File: src/rtl/flappy_game_ctrl_if.sv
// flappy_game_ctrl_if
// Signal bundle between the game sequencer and the bird/pipe datapath.
//   master : the sequencer (flappy_game_ctrl). It receives the button and the
//            datapath events, and drives state, strobes, gap select and scores.
//   slave  : the datapath side (or a testbench standing in for it).
interface flappy_game_ctrl_if;
    logic       jump;
    logic       collide;
    logic       out_of_bounds;
    logic       pass;
    logic       pipe_wrap;
    logic [1:0] state;
    logic       play_en;
    logic       clear;
    logic       fall_tick;
    logic       pipe_tick;
    logic       flap;
    logic [2:0] gap_sel;
    logic [7:0] score_bcd;
    logic [7:0] best_bcd;

    modport master (
        input  jump, collide, out_of_bounds, pass, pipe_wrap,
        output state, play_en, clear, fall_tick, pipe_tick, flap,
               gap_sel, score_bcd, best_bcd
    );

    modport slave (
        output jump, collide, out_of_bounds, pass, pipe_wrap,
        input  state, play_en, clear, fall_tick, pipe_tick, flap,
               gap_sel, score_bcd, best_bcd
    );
endinterface

File: src/rtl/flappy_game_ctrl.sv
// flappy_game_ctrl
// Game sequencer for the 8x8 Flappy Bird datapath: the IDLE/CLEAR/PLAY/OVER
// machine, fall and pipe prescalers, jump edge detect, LFSR gap selection and
// the BCD score / best score. All outputs are registered.
// Ports:
//   clk   : system clock
//   rst_n : asynchronous active-low reset
//   bus   : flappy_game_ctrl_if.master
//           in : jump, collide, out_of_bounds, pass, pipe_wrap
//           out: state, play_en, clear, fall_tick, pipe_tick, flap,
//                gap_sel, score_bcd, best_bcd
//
// state | meaning
// ------+--------------------------------------------------------------
// IDLE  | waiting for the first press after reset
// CLEAR | single cycle; datapath re-initialise, score and prescalers zeroed
// PLAY  | game running; ticks, flaps and scoring active
// OVER  | frozen; presses ignored until the hold counter saturates
module flappy_game_ctrl #(
    parameter int         FALL_DIV  = 50,
    parameter int         PIPE_DIV  = 40,
    parameter int         OVER_HOLD = 256,
    parameter logic [7:0] LFSR_SEED = 8'hA5
) (
    input  logic               clk,
    input  logic               rst_n,
    flappy_game_ctrl_if.master bus
);

    typedef enum logic [1:0] {
        S_IDLE  = 2'd0,
        S_CLEAR = 2'd1,
        S_PLAY  = 2'd2,
        S_OVER  = 2'd3
    } state_t;

    localparam int FW = (FALL_DIV > 1) ? $clog2(FALL_DIV) : 1;
    localparam int PW = (PIPE_DIV > 1) ? $clog2(PIPE_DIV) : 1;
    localparam int HW = $clog2(OVER_HOLD + 1);
    localparam logic [FW-1:0] FALL_LAST = FW'(FALL_DIV - 1);
    localparam logic [PW-1:0] PIPE_LAST = PW'(PIPE_DIV - 1);
    localparam logic [HW-1:0] HOLD_MAX  = HW'(OVER_HOLD);

    state_t        st;
    logic          jump_q;
    logic [7:0]    lfsr;
    logic [FW-1:0] fall_cnt;
    logic [PW-1:0] pipe_cnt;
    logic [HW-1:0] hold_cnt;
    logic          rise;
    logic          hit;
    logic [7:0]    lfsr_nxt;

    assign rise      = bus.jump & ~jump_q;
    assign hit       = bus.collide | bus.out_of_bounds;
    // Right-shift Galois form of x^8+x^6+x^5+x^4+1.
    assign lfsr_nxt  = {1'b0, lfsr[7:1]} ^ (lfsr[0] ? 8'hB8 : 8'h00);
    assign bus.state = st;

    function automatic logic [7:0] bcd_inc(input logic [7:0] v);
        if (v == 8'h99)
            return v;
        if (v[3:0] == 4'd9)
            return {v[7:4] + 4'd1, 4'd0};
        return {v[7:4], v[3:0] + 4'd1};
    endfunction

    always_ff @(posedge clk or negedge rst_n) begin
        if (!rst_n) begin
            st            <= S_IDLE;
            jump_q        <= 1'b1;
            lfsr          <= LFSR_SEED;
            fall_cnt      <= '0;
            pipe_cnt      <= '0;
            hold_cnt      <= '0;
            bus.play_en   <= 1'b0;
            bus.clear     <= 1'b0;
            bus.fall_tick <= 1'b0;
            bus.pipe_tick <= 1'b0;
            bus.flap      <= 1'b0;
            bus.gap_sel   <= 3'd0;
            bus.score_bcd <= 8'h00;
            bus.best_bcd  <= 8'h00;
        end else begin
            jump_q        <= bus.jump;
            lfsr          <= lfsr_nxt;
            bus.clear     <= 1'b0;
            bus.fall_tick <= 1'b0;
            bus.pipe_tick <= 1'b0;
            bus.flap      <= 1'b0;

            case (st)
                S_IDLE: begin
                    if (rise) begin
                        st            <= S_CLEAR;
                        bus.clear     <= 1'b1;
                        bus.score_bcd <= 8'h00;
                        fall_cnt      <= '0;
                        pipe_cnt      <= '0;
                    end
                end

                S_CLEAR: begin
                    st          <= S_PLAY;
                    bus.play_en <= 1'b1;
                end

                S_PLAY: begin
                    if (bus.pipe_wrap)
                        bus.gap_sel <= lfsr[2:0];
                    if (hit) begin
                        // Collision beats a same-cycle pass; best compares the
                        // pre-increment score.
                        st          <= S_OVER;
                        bus.play_en <= 1'b0;
                        fall_cnt    <= '0;
                        pipe_cnt    <= '0;
                        hold_cnt    <= '0;
                        if (bus.score_bcd > bus.best_bcd)
                            bus.best_bcd <= bus.score_bcd;
                    end else begin
                        // A flap restarts gravity, suppressing any fall tick.
                        if (rise) begin
                            bus.flap <= 1'b1;
                            fall_cnt <= '0;
                        end else if (fall_cnt == FALL_LAST) begin
                            bus.fall_tick <= 1'b1;
                            fall_cnt      <= '0;
                        end else begin
                            fall_cnt <= fall_cnt + 1'b1;
                        end

                        if (pipe_cnt == PIPE_LAST) begin
                            bus.pipe_tick <= 1'b1;
                            pipe_cnt      <= '0;
                        end else begin
                            pipe_cnt <= pipe_cnt + 1'b1;
                        end

                        if (bus.pass)
                            bus.score_bcd <= bcd_inc(bus.score_bcd);
                    end
                end

                S_OVER: begin
                    if (hold_cnt == HOLD_MAX) begin
                        if (rise) begin
                            st            <= S_CLEAR;
                            bus.clear     <= 1'b1;
                            bus.score_bcd <= 8'h00;
                        end
                    end else begin
                        hold_cnt <= hold_cnt + 1'b1;
                    end
                end

                default: st <= S_IDLE;
            endcase
        end
    end

endmodule
File: src/flat_wrapper.sv
// flat-port wrapper written by rule: the top's interface ports become plain ports
module flappy_game_ctrl_flat 
#(
    parameter int         FALL_DIV  = 50,
    parameter int         PIPE_DIV  = 40,
    parameter int         OVER_HOLD = 256,
    parameter logic [7:0] LFSR_SEED = 8'hA5
)
  (clk, rst_n, bus_jump, bus_collide, bus_out_of_bounds, bus_pass, bus_pipe_wrap, bus_state, bus_play_en, bus_clear, bus_fall_tick, bus_pipe_tick, bus_flap, bus_gap_sel, bus_score_bcd, bus_best_bcd);
  flappy_game_ctrl_if bus_i ();
  input  logic clk;
  input  logic rst_n;
  input wire logic [$bits(bus_i.jump)-1:0] bus_jump;
  input wire logic [$bits(bus_i.collide)-1:0] bus_collide;
  input wire logic [$bits(bus_i.out_of_bounds)-1:0] bus_out_of_bounds;
  input wire logic [$bits(bus_i.pass)-1:0] bus_pass;
  input wire logic [$bits(bus_i.pipe_wrap)-1:0] bus_pipe_wrap;
  output wire logic [$bits(bus_i.state)-1:0] bus_state;
  output wire logic [$bits(bus_i.play_en)-1:0] bus_play_en;
  output wire logic [$bits(bus_i.clear)-1:0] bus_clear;
  output wire logic [$bits(bus_i.fall_tick)-1:0] bus_fall_tick;
  output wire logic [$bits(bus_i.pipe_tick)-1:0] bus_pipe_tick;
  output wire logic [$bits(bus_i.flap)-1:0] bus_flap;
  output wire logic [$bits(bus_i.gap_sel)-1:0] bus_gap_sel;
  output wire logic [$bits(bus_i.score_bcd)-1:0] bus_score_bcd;
  output wire logic [$bits(bus_i.best_bcd)-1:0] bus_best_bcd;
  assign bus_i.jump = bus_jump;
  assign bus_i.collide = bus_collide;
  assign bus_i.out_of_bounds = bus_out_of_bounds;
  assign bus_i.pass = bus_pass;
  assign bus_i.pipe_wrap = bus_pipe_wrap;
  assign bus_state = bus_i.state;
  assign bus_play_en = bus_i.play_en;
  assign bus_clear = bus_i.clear;
  assign bus_fall_tick = bus_i.fall_tick;
  assign bus_pipe_tick = bus_i.pipe_tick;
  assign bus_flap = bus_i.flap;
  assign bus_gap_sel = bus_i.gap_sel;
  assign bus_score_bcd = bus_i.score_bcd;
  assign bus_best_bcd = bus_i.best_bcd;
  flappy_game_ctrl #(.FALL_DIV(FALL_DIV), .PIPE_DIV(PIPE_DIV), .OVER_HOLD(OVER_HOLD), .LFSR_SEED(LFSR_SEED)) u_core (.clk(clk), .rst_n(rst_n), .bus(bus_i));
endmodule
File: config.mk
export PLATFORM = asap7
export DESIGN_NAME = flappy_game_ctrl_flat
export DESIGN_NICKNAME = d
export VERILOG_FILES = /design/src/rtl/flappy_game_ctrl_if.sv /design/src/rtl/flappy_game_ctrl.sv /design/src/flat_wrapper.sv
export SDC_FILE = /design/constraint.sdc
export NUM_CORES = 1
export LEC_CHECK = 0
export BUFFER_PORTS_ARGS = -buffer_cell BUFx2_ASAP7_75t_R
export CORE_ASPECT_RATIO = 0.75
export CORE_MARGIN = 1
export CORE_UTILIZATION = 45
export CORNER = BC
export CTS_BUF_LIST = BUFx16f_ASAP7_75t_R
export DETAILED_ROUTE_END_ITERATION = 10
export PLACE_DENSITY_LB_ADDON = 0.1
export SYNTH_ARGS = -nofsm -noshare
export SYNTH_HDL_FRONTEND = slang
export SYNTH_SLANG_ARGS = --single-unit
export TNS_END_PERCENT = 20
File: constraint.sdc
# times in ps, capacitances in fF
create_clock -name clk -period 195 [get_ports clk]
set_input_delay 39 -clock clk [delete_from_list [all_inputs] [get_ports clk]]
set_output_delay 39 -clock clk [all_outputs]
set_load 1 [all_outputs]
---- After elaboration in Yosys (flattened, before gate mapping) ----
Cells that the tools add are included.
word-level totals
  register bits after elaboration ......... 56
  output and inout bits ................... 26
  word-level logic and storage cells ...... 101
operators by class
  add/sub/neg operators ................... 5
  order comparisons ....................... 1
  equal/unequal tests ..................... 15
  muxes and demuxes ....................... 48
  bitwise logic cells ..................... 4
  reductions and logical operators ........ 13
operators by type and width
  kind                   count
  $mux W8                9
  $mux W6                6
  $pmux W6 S2            2
  $pmux W8 S3            1
  $mux W1                21
  $mux W9                2
  $pmux W9 S2            1
  $add A6 B1 Y6 const B  2
  $eq A6 B6 Y1 const B   2
  $add A9 B1 Y9 const B  1
  $eq A9 B9 Y1 const B   1
  $add A4 B1 Y4 const B  2
  $eq A8 B8 Y1 const B   1
  $gt A8 B8 Y1           1
  $pmux W2 S4            1
  $reduce_and A2 Y1      4
  $xor A7 B8 Y8          1
  $mux W2                3
  $ne A2 B1 Y1 const B   3
  $ne A2 B2 Y1 const B   3
  $reduce_and A3 Y1      2
  $reduce_bool A2 Y1     3
  $reduce_and A5 Y1      1
  $eq A2 B2 Y1 const B   2
  10 further kinds       11

---- Depth between registers and ports, before layout ----
Gate-level depths: netlist of run 1.
  depth after elaboration ................. 14
  depth in mapped cells ................... 9

---- Least setup slack after synthesis of run 1 ----
OpenSTA, ideal clock, no wires.
  kind .................................... register to register
  start ................................... register u_core.hold_cnt[3]
  end ..................................... register, netlist name u_core.bus.score_bcd[1]
  setup time .............................. 14.6 ps
  data arrival time ....................... 188.2 ps
  required time ........................... 180.4 ps
  setup slack ............................. -7.9 ps
  stages on the path, launching flop included .. 7
  buffers on the path ..................... 0
  period minus slack after synthesis ...... 202.9 ps
  cells stage by stage .................... DFFASRHQNx1 > AND4x1 > AND5x2 > OR2x6 > AND4x2 > XNOR2x1 > AND2x2
on the way
  cells in the longest elaborated chain, start to end .. 3
RTL lines
  element                      RTL line                 source
  from (decl)                  flappy_game_ctrl.sv:49   logic [HW-1:0] hold_cnt;
  from (signal assigned)       flappy_game_ctrl.sv:153  hold_cnt <= hold_cnt + 1'b1;
  $eq A9 B9 Y1                 flappy_game_ctrl.sv:146  if (hold_cnt == HOLD_MAX) begin
  $ne A2 B1 Y1 (no line)       n/a
  $reduce_and A4 Y1 (no line)  n/a
No other way between the ends.
A chain may end at the register's enable or synchronous reset.

---- Worst setup path after layout of run 1 ----
  start ................................... register, netlist name u_core.bus.score_bcd[0]
  end ..................................... register, netlist name u_core.bus.best_bcd[7]
on the way
  cells in the longest elaborated chain, start to end .. 2
RTL lines
  element                      RTL line                 source
  $gt A8 B8 Y1                 flappy_game_ctrl.sv:119  if (bus.score_bcd > bus.best_bcd)
  $reduce_and A3 Y1 (no line)  n/a
No other way between the ends.

==> flow_summary_export.csv, run 1 <==
group,metric,value,unit
detailed_routing,final_antenna_net_count,0,
worst_setup_path,cpMaxStageDelayCell,"DFFASRHQNx1_ASAP7_75t_R",
global_routing,grt_start_max_net_pins,26,
clocking,ctsHtreeMaxLevel,2,
detailed_routing,drt_iter0_markers,82,
timing,final-hold-violation-count,0,
power,static_leak,35.92,nW
floorplan,top_level_ports,33,
finish,layout.cell_area.non_filler,58.04,sq um
floorplan,dieWidth,13.52,microns
outcome,failing_checks,"setup timing",
worst_setup_path,worst_r2r_path_depth,7,
timing,timing.final.setup_violations,11,
clocking,clock-sinks,56,
clocking,clkTransAtPathRegs,11,ps
finish,layoutNonFillerInstCount,501,
global_routing,global_route_wire_length_before_repair,1421,microns
synthesis,syn-instance-count,291,
place,dp.cells,484,
floorplan,floorplan.rows,31,
finish,post_route_cells_drive_above_1_share,43.51,%
synthesis,post_synth_main_area_contributors,"DFFASRHQNx1_ASAP7_75t_R, XOR2x2_ASAP7_75t_R, AND2x2_ASAP7_75t_R",
detailed_routing,detailroute.via_count,3121,
detailed_routing,routedWlPerCell,1.695,microns
power,cellPowerDensity,18370,nW/um^2
global_routing,globalRouteOverflowTotal,0,
synthesis,synth_flop_type,"DFFASRHQNx1_ASAP7_75t_R",
detailed_routing,post-route-drc-count,0,
synthesis,synth_largest_type_area_fraction,47.36,%
worst_setup_path,crit_path_cell_trace,"BUFx3 > XOR2x2 > OR4x1 > OA211x2 > INVx2 > AO21x2 > AOI22x1",
timing,fin_crit,199.6,ps
detailed_routing,drt-total-wl,849,microns
synthesis,yosysWarningCount,1,
place,gpl.final_weighted_congestion,0.5668,
floorplan,dieHeight,10.64,microns
timing,postLayoutSetupSlackWorst,-4.627,ps
synthesis,syn_area,44.82,sq um
finish,register_area,21.23,sq um
place,placedInstanceArea,55.23,sq um
timing,maxSlewViolCount,0,
finish,final_nets,445,
floorplan,floorplan.initialDensity,46.77,%
clocking,max_buffers_root_to_sink,2,
finish,antenna_cells,0,
worst_setup_path,startpoint_type_of_the_worst_setup_path,"flip-flop",
synthesis,synth_top_cells_by_count,"DFFASRHQNx1_ASAP7_75t_R, INVx1_ASAP7_75t_R, AND2x2_ASAP7_75t_R, AO21x1_ASAP7_75t_R, NAND2x1_ASAP7_75t_R",
worst_setup_path,worst_path_required,214,ps
synthesis,synth.ff_latch_count,56,
worst_setup_path,regToRegSetupSlack,-5,ps
synthesis,netlist.top_cell.by_area,"DFFASRHQNx1_ASAP7_75t_R",
worst_setup_path,timing.critical_path.to_type,"flip-flop",
synthesis,synth.yosys.seq_area_share,47.36,%
run,timing.max_cap.violations,0,
synthesis,postSynth.asyncResetShare,100.0,%
timing,unrepaired_setup_endpoints_after_global_routing,"yes",
worst_setup_path,worstReg2RegEnd,"u_core.bus.best_bcd[7]",
timing,worst_slew_margin_relative_to_its_limit,71.11,%
finish,final.fill_count,519,
global_routing,first_global_vias,3085,
worst_setup_path,worst-path-max-fanout,8,
outcome,outcome,"finished, violations left",
synthesis,synthesis.area_per_instance,0.1540,sq um
timing,max_clock_freq,5009,MHz
detailed_routing,viasPerCell,6.230,
worst_setup_path,reg2reg_from,"u_core.bus.score_bcd[0]",
synthesis,synth_most_common_cell,"DFFASRHQNx1_ASAP7_75t_R",
detailed_routing,drtPass1Iterations,3,
synthesis,netlist-cell-type-count,47,
timing,fin_skew,3.290,ps
finish,multi_input_area,20.31,sq um
finish,area_delta_synth_final,29.51,%
place,portBuffers,32,
worst_setup_path,crit_type,"flip-flop to flip-flop",
clocking,worstSkewPairLatency,34,ps
timing,worst_slew_pin_slew,92.45,ps
global_routing,gr-usage-all-layers,7.717,%
power,peakVddDrop,0.007157,V
place,post-dp-hpwl,648,microns
clocking,cts_hold_buf,0,
clocking,clk_root_buffer_cell,"BUFx16f_ASAP7_75t_R",
min_path,holdCritPathClass,"input pin to async pin",
worst_setup_path,timing.critical_path.slowest_cell_delay,54,ps
worst_setup_path,wp_data_arrival,218,ps
floorplan,design.die.area,143.9,sq um
timing,timing.final.crit_share,102.4,%
floorplan,fp.coreArea,95.82,sq um
clocking,tritoncts,"built",
clocking,tritoncts.num_buffers,5,
[layer usage]
metal,vias to the layer above,global-route usage (%),wire [microns]
M6,0,0,0
M4,27,1.953,57
M2,1743,18.53,360
M7,-,0,0
M1,1214,-,-
M5,0,2.118,24
M3,137,15.12,406
[flip-flops by register name (all words and copies together), names as in the netlist, 2 cells and up]
name / cells
u_core.bus.best_bcd: 8
u_core.bus.gap_sel: 3
u_core.bus.score_bcd: 8
u_core.bus.state: 2
u_core.fall_cnt: 6
u_core.hold_cnt: 9
u_core.lfsr: 8
u_core.pipe_cnt: 6
[cell usage in the layout, fill, tap and decap left out, types with 13 or more instances in the layout]
master,instances
TIEHIx1_ASAP7_75t_R,56
XOR2x2_ASAP7_75t_R,15
AND2x2_ASAP7_75t_R,21
AO21x1_ASAP7_75t_R,18
NAND2x1_ASAP7_75t_R,16
OR3x1_ASAP7_75t_R,13
INVx1_ASAP7_75t_R,28
BUFx3_ASAP7_75t_R,59
BUFx2_ASAP7_75t_R,32
DFFASRHQNx1_ASAP7_75t_R,56
[logic make-up after synthesis]
family                   count (synthesis)  synth area share (%)
other                                    1               0.09759
AND/OR/NAND/NOR                         98                 21.24
adder cells (fa/ha/maj)                  1                0.2928
XOR/XNOR                                18                 6.474
buffers and inverters                   51                 7.515
flip-flops                              56                 47.36
AO/OA/AOI/OAI                           66                 17.01
[where the power goes]
part	internal (mW)	switching, mW
combinational	0.155	0.113
sequential	0.353	0.0249
clock	0.245	0.175
total	0.754	0.313
[repair_timing]
item / in CTS / in global routing
resized for setup: 1 / 2
pin swaps: 10 / 11
setup endpoints to repair: 16 / 18
setup buffers: 9 / 0
[through the flow]
stage	power [mW]	util, %	setup TNS, ps	hold slack, ps	setup slack [ps]
finish	1.066	60.58	-36.03	17.95	-4.627
global route	1.097	60.58	-112.1	18.51	-9.658
CTS	1.070	60.54	-2.858	18.21	-1.399
detailed placement	0.6388	57.64	-86.15	32.29	-7.935
global placement	0.6359	57.64	-53.11	31.16	-5.536
floorplan	0.5541	-	-8.571	13.21	-1.877
[area by class of cell]
cell class                      count  share of cell area (%)
Sequential cell                    56                   36.57
Clock inverter                      3                  0.4773
Tap cell                           62                   3.115
Timing Repair Buffer               97                   14.42
Multi-Input combinational cell    183                   34.99
Tie cell                           56                   4.220
Inverter                           39                   3.441
Clock buffer                        5                   2.763
[critical path, delay by kind of cell (launching register included)]
| family | cells | cell delay [ps] |
|---|---|---|
| xor gates and xnor gates | 1 | 23 |
| DFF | 1 | 54 |
| AOI/OAI and AO/OA | 3 | 70 |
| buffers and inverters | 2 | 26 |
| and+or+nand+nor | 1 | 11 |
[worst max path at each step]
stage,startpoint,end,depth (start not counted)
2_1_floorplan,u_core.hold_cnt[0],u_core.bus.score_bcd[1],6
3_3_place_gp,u_core.bus.score_bcd[0],u_core.bus.best_bcd[6],5
3_5_place_dp,u_core.bus.score_bcd[0],u_core.bus.best_bcd[6],5
4_1_cts,u_core.bus.score_bcd[0],u_core.bus.best_bcd[2],7
5_1_grt,u_core.bus.score_bcd[0],u_core.bus.best_bcd[3],7
6_report,u_core.bus.score_bcd[0],u_core.bus.best_bcd[7],7
No activity file was read; power rests on OpenSTA's default activity.
==> run 2: changes to the inputs <==
- BUFFER_PORTS_ARGS: -buffer_cell BUFx2_ASAP7_75t_R -> not set
- DONT_BUFFER_PORTS: not set -> 1
- RECOVER_POWER: not set -> 100
==> flow_summary_export.csv, run 2 (synthesis gave the netlist of run 1 again) <==
group,metric,value,unit
worst_setup_path,regToRegSetupSlack,-7,ps
finish,fin_util,56.95,%
worst_setup_path,crit_type,"flip-flop to flip-flop",
run,timing.max_cap.violations,0,
worst_setup_path,startpoint_type_of_the_worst_setup_path,"flip-flop",
floorplan,dieHeight,10.64,microns
place,dp.cells,447,
timing,max_clock_freq,4959,MHz
clocking,tritoncts.num_buffers,5,
finish,post_route_cells_drive_above_1_share,37.81,%
finish,layout_common_cells,"DFFASRHQNx1_ASAP7_75t_R, TIEHIx1_ASAP7_75t_R, BUFx3_ASAP7_75t_R",
detailed_routing,post-route-drc-count,0,
timing,final-hold-violation-count,0,
timing,totalNegativeSetupSlack,-67.24,ps
floorplan,design.die.area,143.9,sq um
timing,timing.final.crit_share,103.4,%
worst_setup_path,reg2reg_from,"u_core.bus.state[0]",
finish,largest_register_ff_count,9,
floorplan,fp.coreArea,95.82,sq um
timing,worst_slew_margin_relative_to_its_limit,40.31,%
detailed_routing,final_antenna_net_count,0,
worst_setup_path,timing.critical_path.to_type,"flip-flop",
floorplan,dieWidth,13.52,microns
global_routing,global_route_wire_length_before_repair,1353,microns
outcome,failing_checks,"setup timing",
timing,fin_crit,201.7,ps
min_path,min_delay_path_depth,1,
timing,postLayoutSetupSlackWorst,-6.668,ps
clocking,max_buffers_root_to_sink,2,
place,gpl.final_weighted_congestion,0.5804,
detailed_routing,drt_iter0_markers,30,
clocking,clock-sinks,56,
worst_setup_path,worst_path_required,214,ps
detailed_routing,detailroute.via_count,2999,
clocking,clkTransAtPathRegs,10,ps
worst_setup_path,worstReg2RegEnd,"u_core.bus.score_bcd[1]",
finish,layoutNonFillerInstCount,464,
min_path,holdCritPathClass,"input pin to flip-flop",
finish,area_delta_synth_final,21.76,%
timing,worst_slew_pin_slew,191.0,ps
finish,top_register,"u_core.hold_cnt",
min_path,holdCritStartpoint,"bus_jump",
timing,unrepaired_setup_endpoints_after_global_routing,"yes",
worst_setup_path,worst-path-max-fanout,8,
floorplan,top_level_ports,33,
place,post-dp-hpwl,611.4,microns
detailed_routing,routedWlPerCell,1.772,microns
global_routing,first_global_vias,2776,
finish,final_nets,408,
timing,final.hold.worst_slack,5.361,ps
outcome,outcome,"finished, violations left",
clocking,tritoncts,"built",
worst_setup_path,worst_r2r_path_depth,6,
detailed_routing,drtPass1Iterations,4,
clocking,clk_root_buffer_cell,"BUFx16f_ASAP7_75t_R",
floorplan,floorplan.rows,31,
floorplan,floorplan.initialDensity,46.77,%
power,peakVddDrop,0.007612,V
timing,fin_skew,2.689,ps
worst_setup_path,wp_data_arrival,220,ps
clocking,ctsHtreeMaxLevel,2,
min_path,holdPathEnd,"u_core.jump_q",
finish,antenna_cells,0,
power,cellPowerDensity,19000,nW/um^2
timing,maxSlewViolCount,0,
detailed_routing,viasPerCell,6.463,
detailed_routing,drt-total-wl,822,microns
place,portBuffers,0,
power,static_leak,31.50,nW
global_routing,grt_start_max_net_pins,57,
clocking,worstSkewPairLatency,33,ps
timing,timing.final.setup_violations,17,
finish,final.fill_count,522,
global_routing,globalRouteOverflowTotal,0,
global_routing,gr-usage-all-layers,7.351,%
[run 2: cell count changes in the layout (fill, tap and decap cells not counted), sizes merged]
cell	delta
BUF	-37
[run 2: worst max-delay path: stages (launching register included)]
cell and delay, ps:
DFFASRHQNx1_ASAP7_75t_R 51, BUFx2_ASAP7_75t_R 28, AND3x1_ASAP7_75t_R 22, OA211x2_ASAP7_75t_R 25, AND4x2_ASAP7_75t_R 29, XNOR2x1_ASAP7_75t_R 16, AND2x2_ASAP7_75t_R 15
[run 2: layer usage]
| metal | track usage, % | vias to the layer above | wire [microns] |
|---|---|---|---|
| M7 | 0 | - | 0 |
| M6 | 0 | 0 | 0 |
| M5 | 2.088 | 0 | 28 |
| M4 | 2.427 | 28 | 64 |
| M3 | 13.23 | 131 | 374 |
| M2 | 18.48 | 1698 | 355 |
| M1 | - | 1142 | - |
[run 2: layout make-up]
type | instances | area [sq um] | share of cell area [%]
well taps | 62 | 1.808 | 3.313
clock buffers | 5 | 1.604 | 2.939
inverters | 39 | 1.983 | 3.633
clock inverters | 3 | 0.1895 | 0.3473
repair buffers | 60 | 5.059 | 9.271
tie cells | 56 | 2.449 | 4.488
multi-input cells | 183 | 20.25 | 37.11
flip-flops and latches | 56 | 21.23 | 38.90
[run 2: through the flow]
step / instance area, sq um / setup slack, ps / total power, mW
after global placement: 52.58 / -4.285 / 0.6263
after global routing: 54.57 / -12.04 / 1.067
after detailed placement: 52.58 / -5.515 / 0.6278
after CTS: 55.20 / -4.305 / 1.048
final: 54.57 / -6.668 / 1.037
after floorplan: 47.22 / -1.877 / 0.5541
[run 2: where the power goes]
part           switching (mW)  leakage, nW  internal, mW
combinational           0.110         23.6         0.147
clock                   0.163         1.74         0.240
sequential             0.0225         6.21         0.354
total                   0.295         31.5         0.741
[run 2: worst max-delay path by stage]
stage | startpoint | to | slack, ps | depth (start not counted)
finish | u_core.bus.state[0] | u_core.bus.score_bcd[1] | -7 | 6
global route | u_core.bus.score_bcd[0] | u_core.bus.best_bcd[4] | -12 | 7
CTS | u_core.bus.score_bcd[0] | u_core.bus.best_bcd[3] | -4 | 7
detailed placement | u_core.bus.score_bcd[0] | u_core.bus.score_bcd[6] | -6 | 6
global placement | u_core.bus.score_bcd[0] | u_core.bus.score_bcd[6] | -4 | 6
floorplan | u_core.hold_cnt[0] | u_core.bus.score_bcd[1] | -2 | 6
[run 2: repair_timing]
item	4_1_cts	5_1_grt
endpoints found under the hold margin	57	0
endpoints found under the setup margin	15	17
gates cloned	0	0
resized for setup	2	1
hold buffers	2	0
pin swaps	4	7
setup buffers	7	0
==> run 3: changes to the inputs <==
- CORE_MARGIN: 1 -> not set
- CORE_UTILIZATION: 45 -> 23
==> flow_summary_export.csv, run 3 (synthesis gave the netlist of run 1 again) <==
group,metric,value,unit
detailed_routing,viasPerCell,6.029,
finish,final_nets,430,
clocking,tritoncts,"built",
detailed_routing,drt_iter0_markers,71,
place,post-dp-hpwl,710.4,microns
global_routing,gr-usage-all-layers,4.734,%
worst_setup_path,crit_path_cell_trace,"BUFx6f > INVx3 > OR4x1 > OR3x2 > NAND3x2 > NOR3x1 > AO32x1",
timing,max_clock_freq,5004,MHz
timing,final.hold.worst_slack,3.280,ps
floorplan,dieHeight,14.09,microns
worst_setup_path,reg2reg_from,"u_core.bus.score_bcd[1]",
min_path,min_delay_path_depth,1,
clocking,tritoncts.num_buffers,5,
floorplan,dieWidth,18.12,microns
timing,unrepaired_setup_endpoints_after_global_routing,"yes",
global_routing,grt_start_max_net_pins,57,
worst_setup_path,timing.critical_path.max_delay_family,"simple AND/OR/NAND/NOR gates",
finish,largest_register_ff_count,9,
global_routing,m2_usage,11.44,%
clocking,clkTransAtPathRegs,12,ps
detailed_routing,length_of_routed_m4_wiring,56,microns
finish,layout.cells.most_common,"BUFx3_ASAP7_75t_R",
timing,fin_crit,199.8,ps
clocking,worstSkewPairLatency,35,ps
clocking,max_buffers_root_to_sink,2,
place,detailedPlace.worstSlack,-10.54,ps
floorplan,fp.coreArea,191.2,sq um
min_path,holdPathEnd,"u_core.bus.fall_tick",
detailed_routing,final_antenna_net_count,0,
outcome,failing_checks,"setup timing",
detailed_routing,drtPass1Iterations,3,
worst_setup_path,timing.critical_path.slowest_cell_delay,45,ps
finish,fin_util,30.35,%
global_routing,gr-usage-m4,1.714,%
global_routing,first_global_vias,2901,
clocking,clk_root_buffer_cell,"BUFx16f_ASAP7_75t_R",
timing,worst_slew_pin_slew,215.5,ps
power,peakVddDrop,0.005099,V
floorplan,top_level_ports,33,
finish,layout_common_cells,"BUFx3_ASAP7_75t_R, DFFASRHQNx1_ASAP7_75t_R, TIEHIx1_ASAP7_75t_R",
detailed_routing,post-route-drc-count,0,
worst_setup_path,timing.critical_path.to_type,"flip-flop",
floorplan,floorplan.rows,44,
timing,final-hold-violation-count,0,
worst_setup_path,worstReg2RegEnd,"u_core.bus.score_bcd[6]",
detailed_routing,routedWlPerCell,1.854,microns
outcome,outcome,"finished, violations left",
finish,layout.cell_area.non_filler,58.03,sq um
clocking,clock-sinks,56,
place,portBuffers,0,
global_routing,globalRouteOverflowTotal,0,
detailed_routing,detailroute.via_count,3087,
worst_setup_path,critical_path_depth,7,
worst_setup_path,worst_path_required,223,ps
finish,post_route_cells_drive_above_1_share,41.75,%
worst_setup_path,startpoint_type_of_the_worst_setup_path,"flip-flop",
floorplan,floorplan.initialDensity,23.44,%
global_routing,global_route.peak_usage_layer,"M2",
power,cellPowerDensity,18350,nW/um^2
global_routing,use_m3,8.856,%
power,static_leak,35.59,nW
timing,maxSlewViolCount,0,
timing,worst_slew_margin_relative_to_its_limit,32.65,%
clocking,ctsHtreeMaxLevel,2,
detailed_routing,wl_m3,441,microns
timing,timing.final.crit_share,102.5,%
worst_setup_path,worst-path-max-fanout,7,
worst_setup_path,regToRegSetupSlack,-5,ps
worst_setup_path,wp_data_arrival,228,ps
timing,postLayoutSetupSlackWorst,-4.849,ps
global_routing,global_route_wire_length_before_repair,1512,microns
finish,area_delta_synth_final,29.47,%
finish,antenna_cells,0,
finish,top_register,"u_core.hold_cnt",
run,timing.max_cap.violations,0,
worst_setup_path,crit_type,"flip-flop to flip-flop",
timing,totalNegativeSetupSlack,-19.42,ps
min_path,holdCritStartpoint,"bus_jump",
detailed_routing,drt-total-wl,949,microns
timing,timing.final.setup_violations,11,
worst_setup_path,worst_r2r_path_depth,7,
worst_setup_path,sum_of_buffers_and_inverters_on_the_critical_path,2,
worst_setup_path,cpMaxStageDelayCell,"DFFASRHQNx1_ASAP7_75t_R",
place,placedInstanceArea,54.91,sq um
timing,fin_skew,3.485,ps
floorplan,design.die.area,255.3,sq um
min_path,holdCritPathClass,"input pin to flip-flop",
detailed_routing,wl_m2,427,microns
place,gpl.final_weighted_congestion,0.5367,
## run 3: cell count changes in the layout (fill, tap and decap cells not counted), sizes merged
cell	change
BUF	+22
## run 3: worst max-delay path by stage
stage | start | to
floorplan | u_core.hold_cnt[0] | u_core.bus.score_bcd[1]
global placement | u_core.bus.score_bcd[0] | u_core.bus.score_bcd[4]
detailed placement | u_core.bus.score_bcd[0] | u_core.bus.best_bcd[7]
CTS | u_core.bus.score_bcd[3] | u_core.bus.score_bcd[7]
global route | u_core.bus.score_bcd[1] | u_core.bus.score_bcd[6]
finish | u_core.bus.score_bcd[1] | u_core.bus.score_bcd[6]
## run 3: layout make-up
| cell class | instances | area [sq um] |
|---|---|---|
| well taps | 88 | 2.566 |
| multi-input cells | 183 | 20.38 |
| inverters | 39 | 2.012 |
| tie cells | 56 | 2.449 |
| repair buffers | 82 | 7.523 |
| clock inverters | 3 | 0.2624 |
| flip-flops and latches | 56 | 21.23 |
| fillers | 917 | 133.1 |
| clock buffers | 5 | 1.604 |
## run 3: layer usage
layer	vias up	part of all wire, %
M1	1184	-
M2	1768	45
M3	105	46
M4	30	5.9
M5	0	2.5
M6	0	0
M7	-	0
## run 3: worst reg2reg max path, stage by stage, from the launching register on
cell and delay [ps]:
DFFASRHQNx1_ASAP7_75t_R 45, BUFx6f_ASAP7_75t_R 18, INVx3_ASAP7_75t_R 6, OR4x1_ASAP7_75t_R 32, OR3x2_ASAP7_75t_R 31, NAND3x2_ASAP7_75t_R 16
NOR3x1_ASAP7_75t_R 19, AO32x1_ASAP7_75t_R 28
## run 3: power breakdown
part	leakage [nW]	internal [mW]	switching, mW
clock	1.83	0.244	0.178
sequential	6.21	0.354	0.0227
combinational	27.6	0.153	0.113
total	35.6	0.751	0.313
## run 3: repair_timing
item                                    in CTS  in global routing
hold buffers                                 2                  0
pin swaps                                    7                 18
setup buffers                                5                  6
resized for setup                            1                  4
hold endpoints to repair                    57                  0
endpoints found under the setup margin      15                 20
## run 3: metrics by stage
step	total power, mW	cells
after global placement	0.6347	491
after detailed placement	0.6349	491
after global routing	1.100	512
after CTS	1.075	506
final	1.065	512
after floorplan	0.5541	346
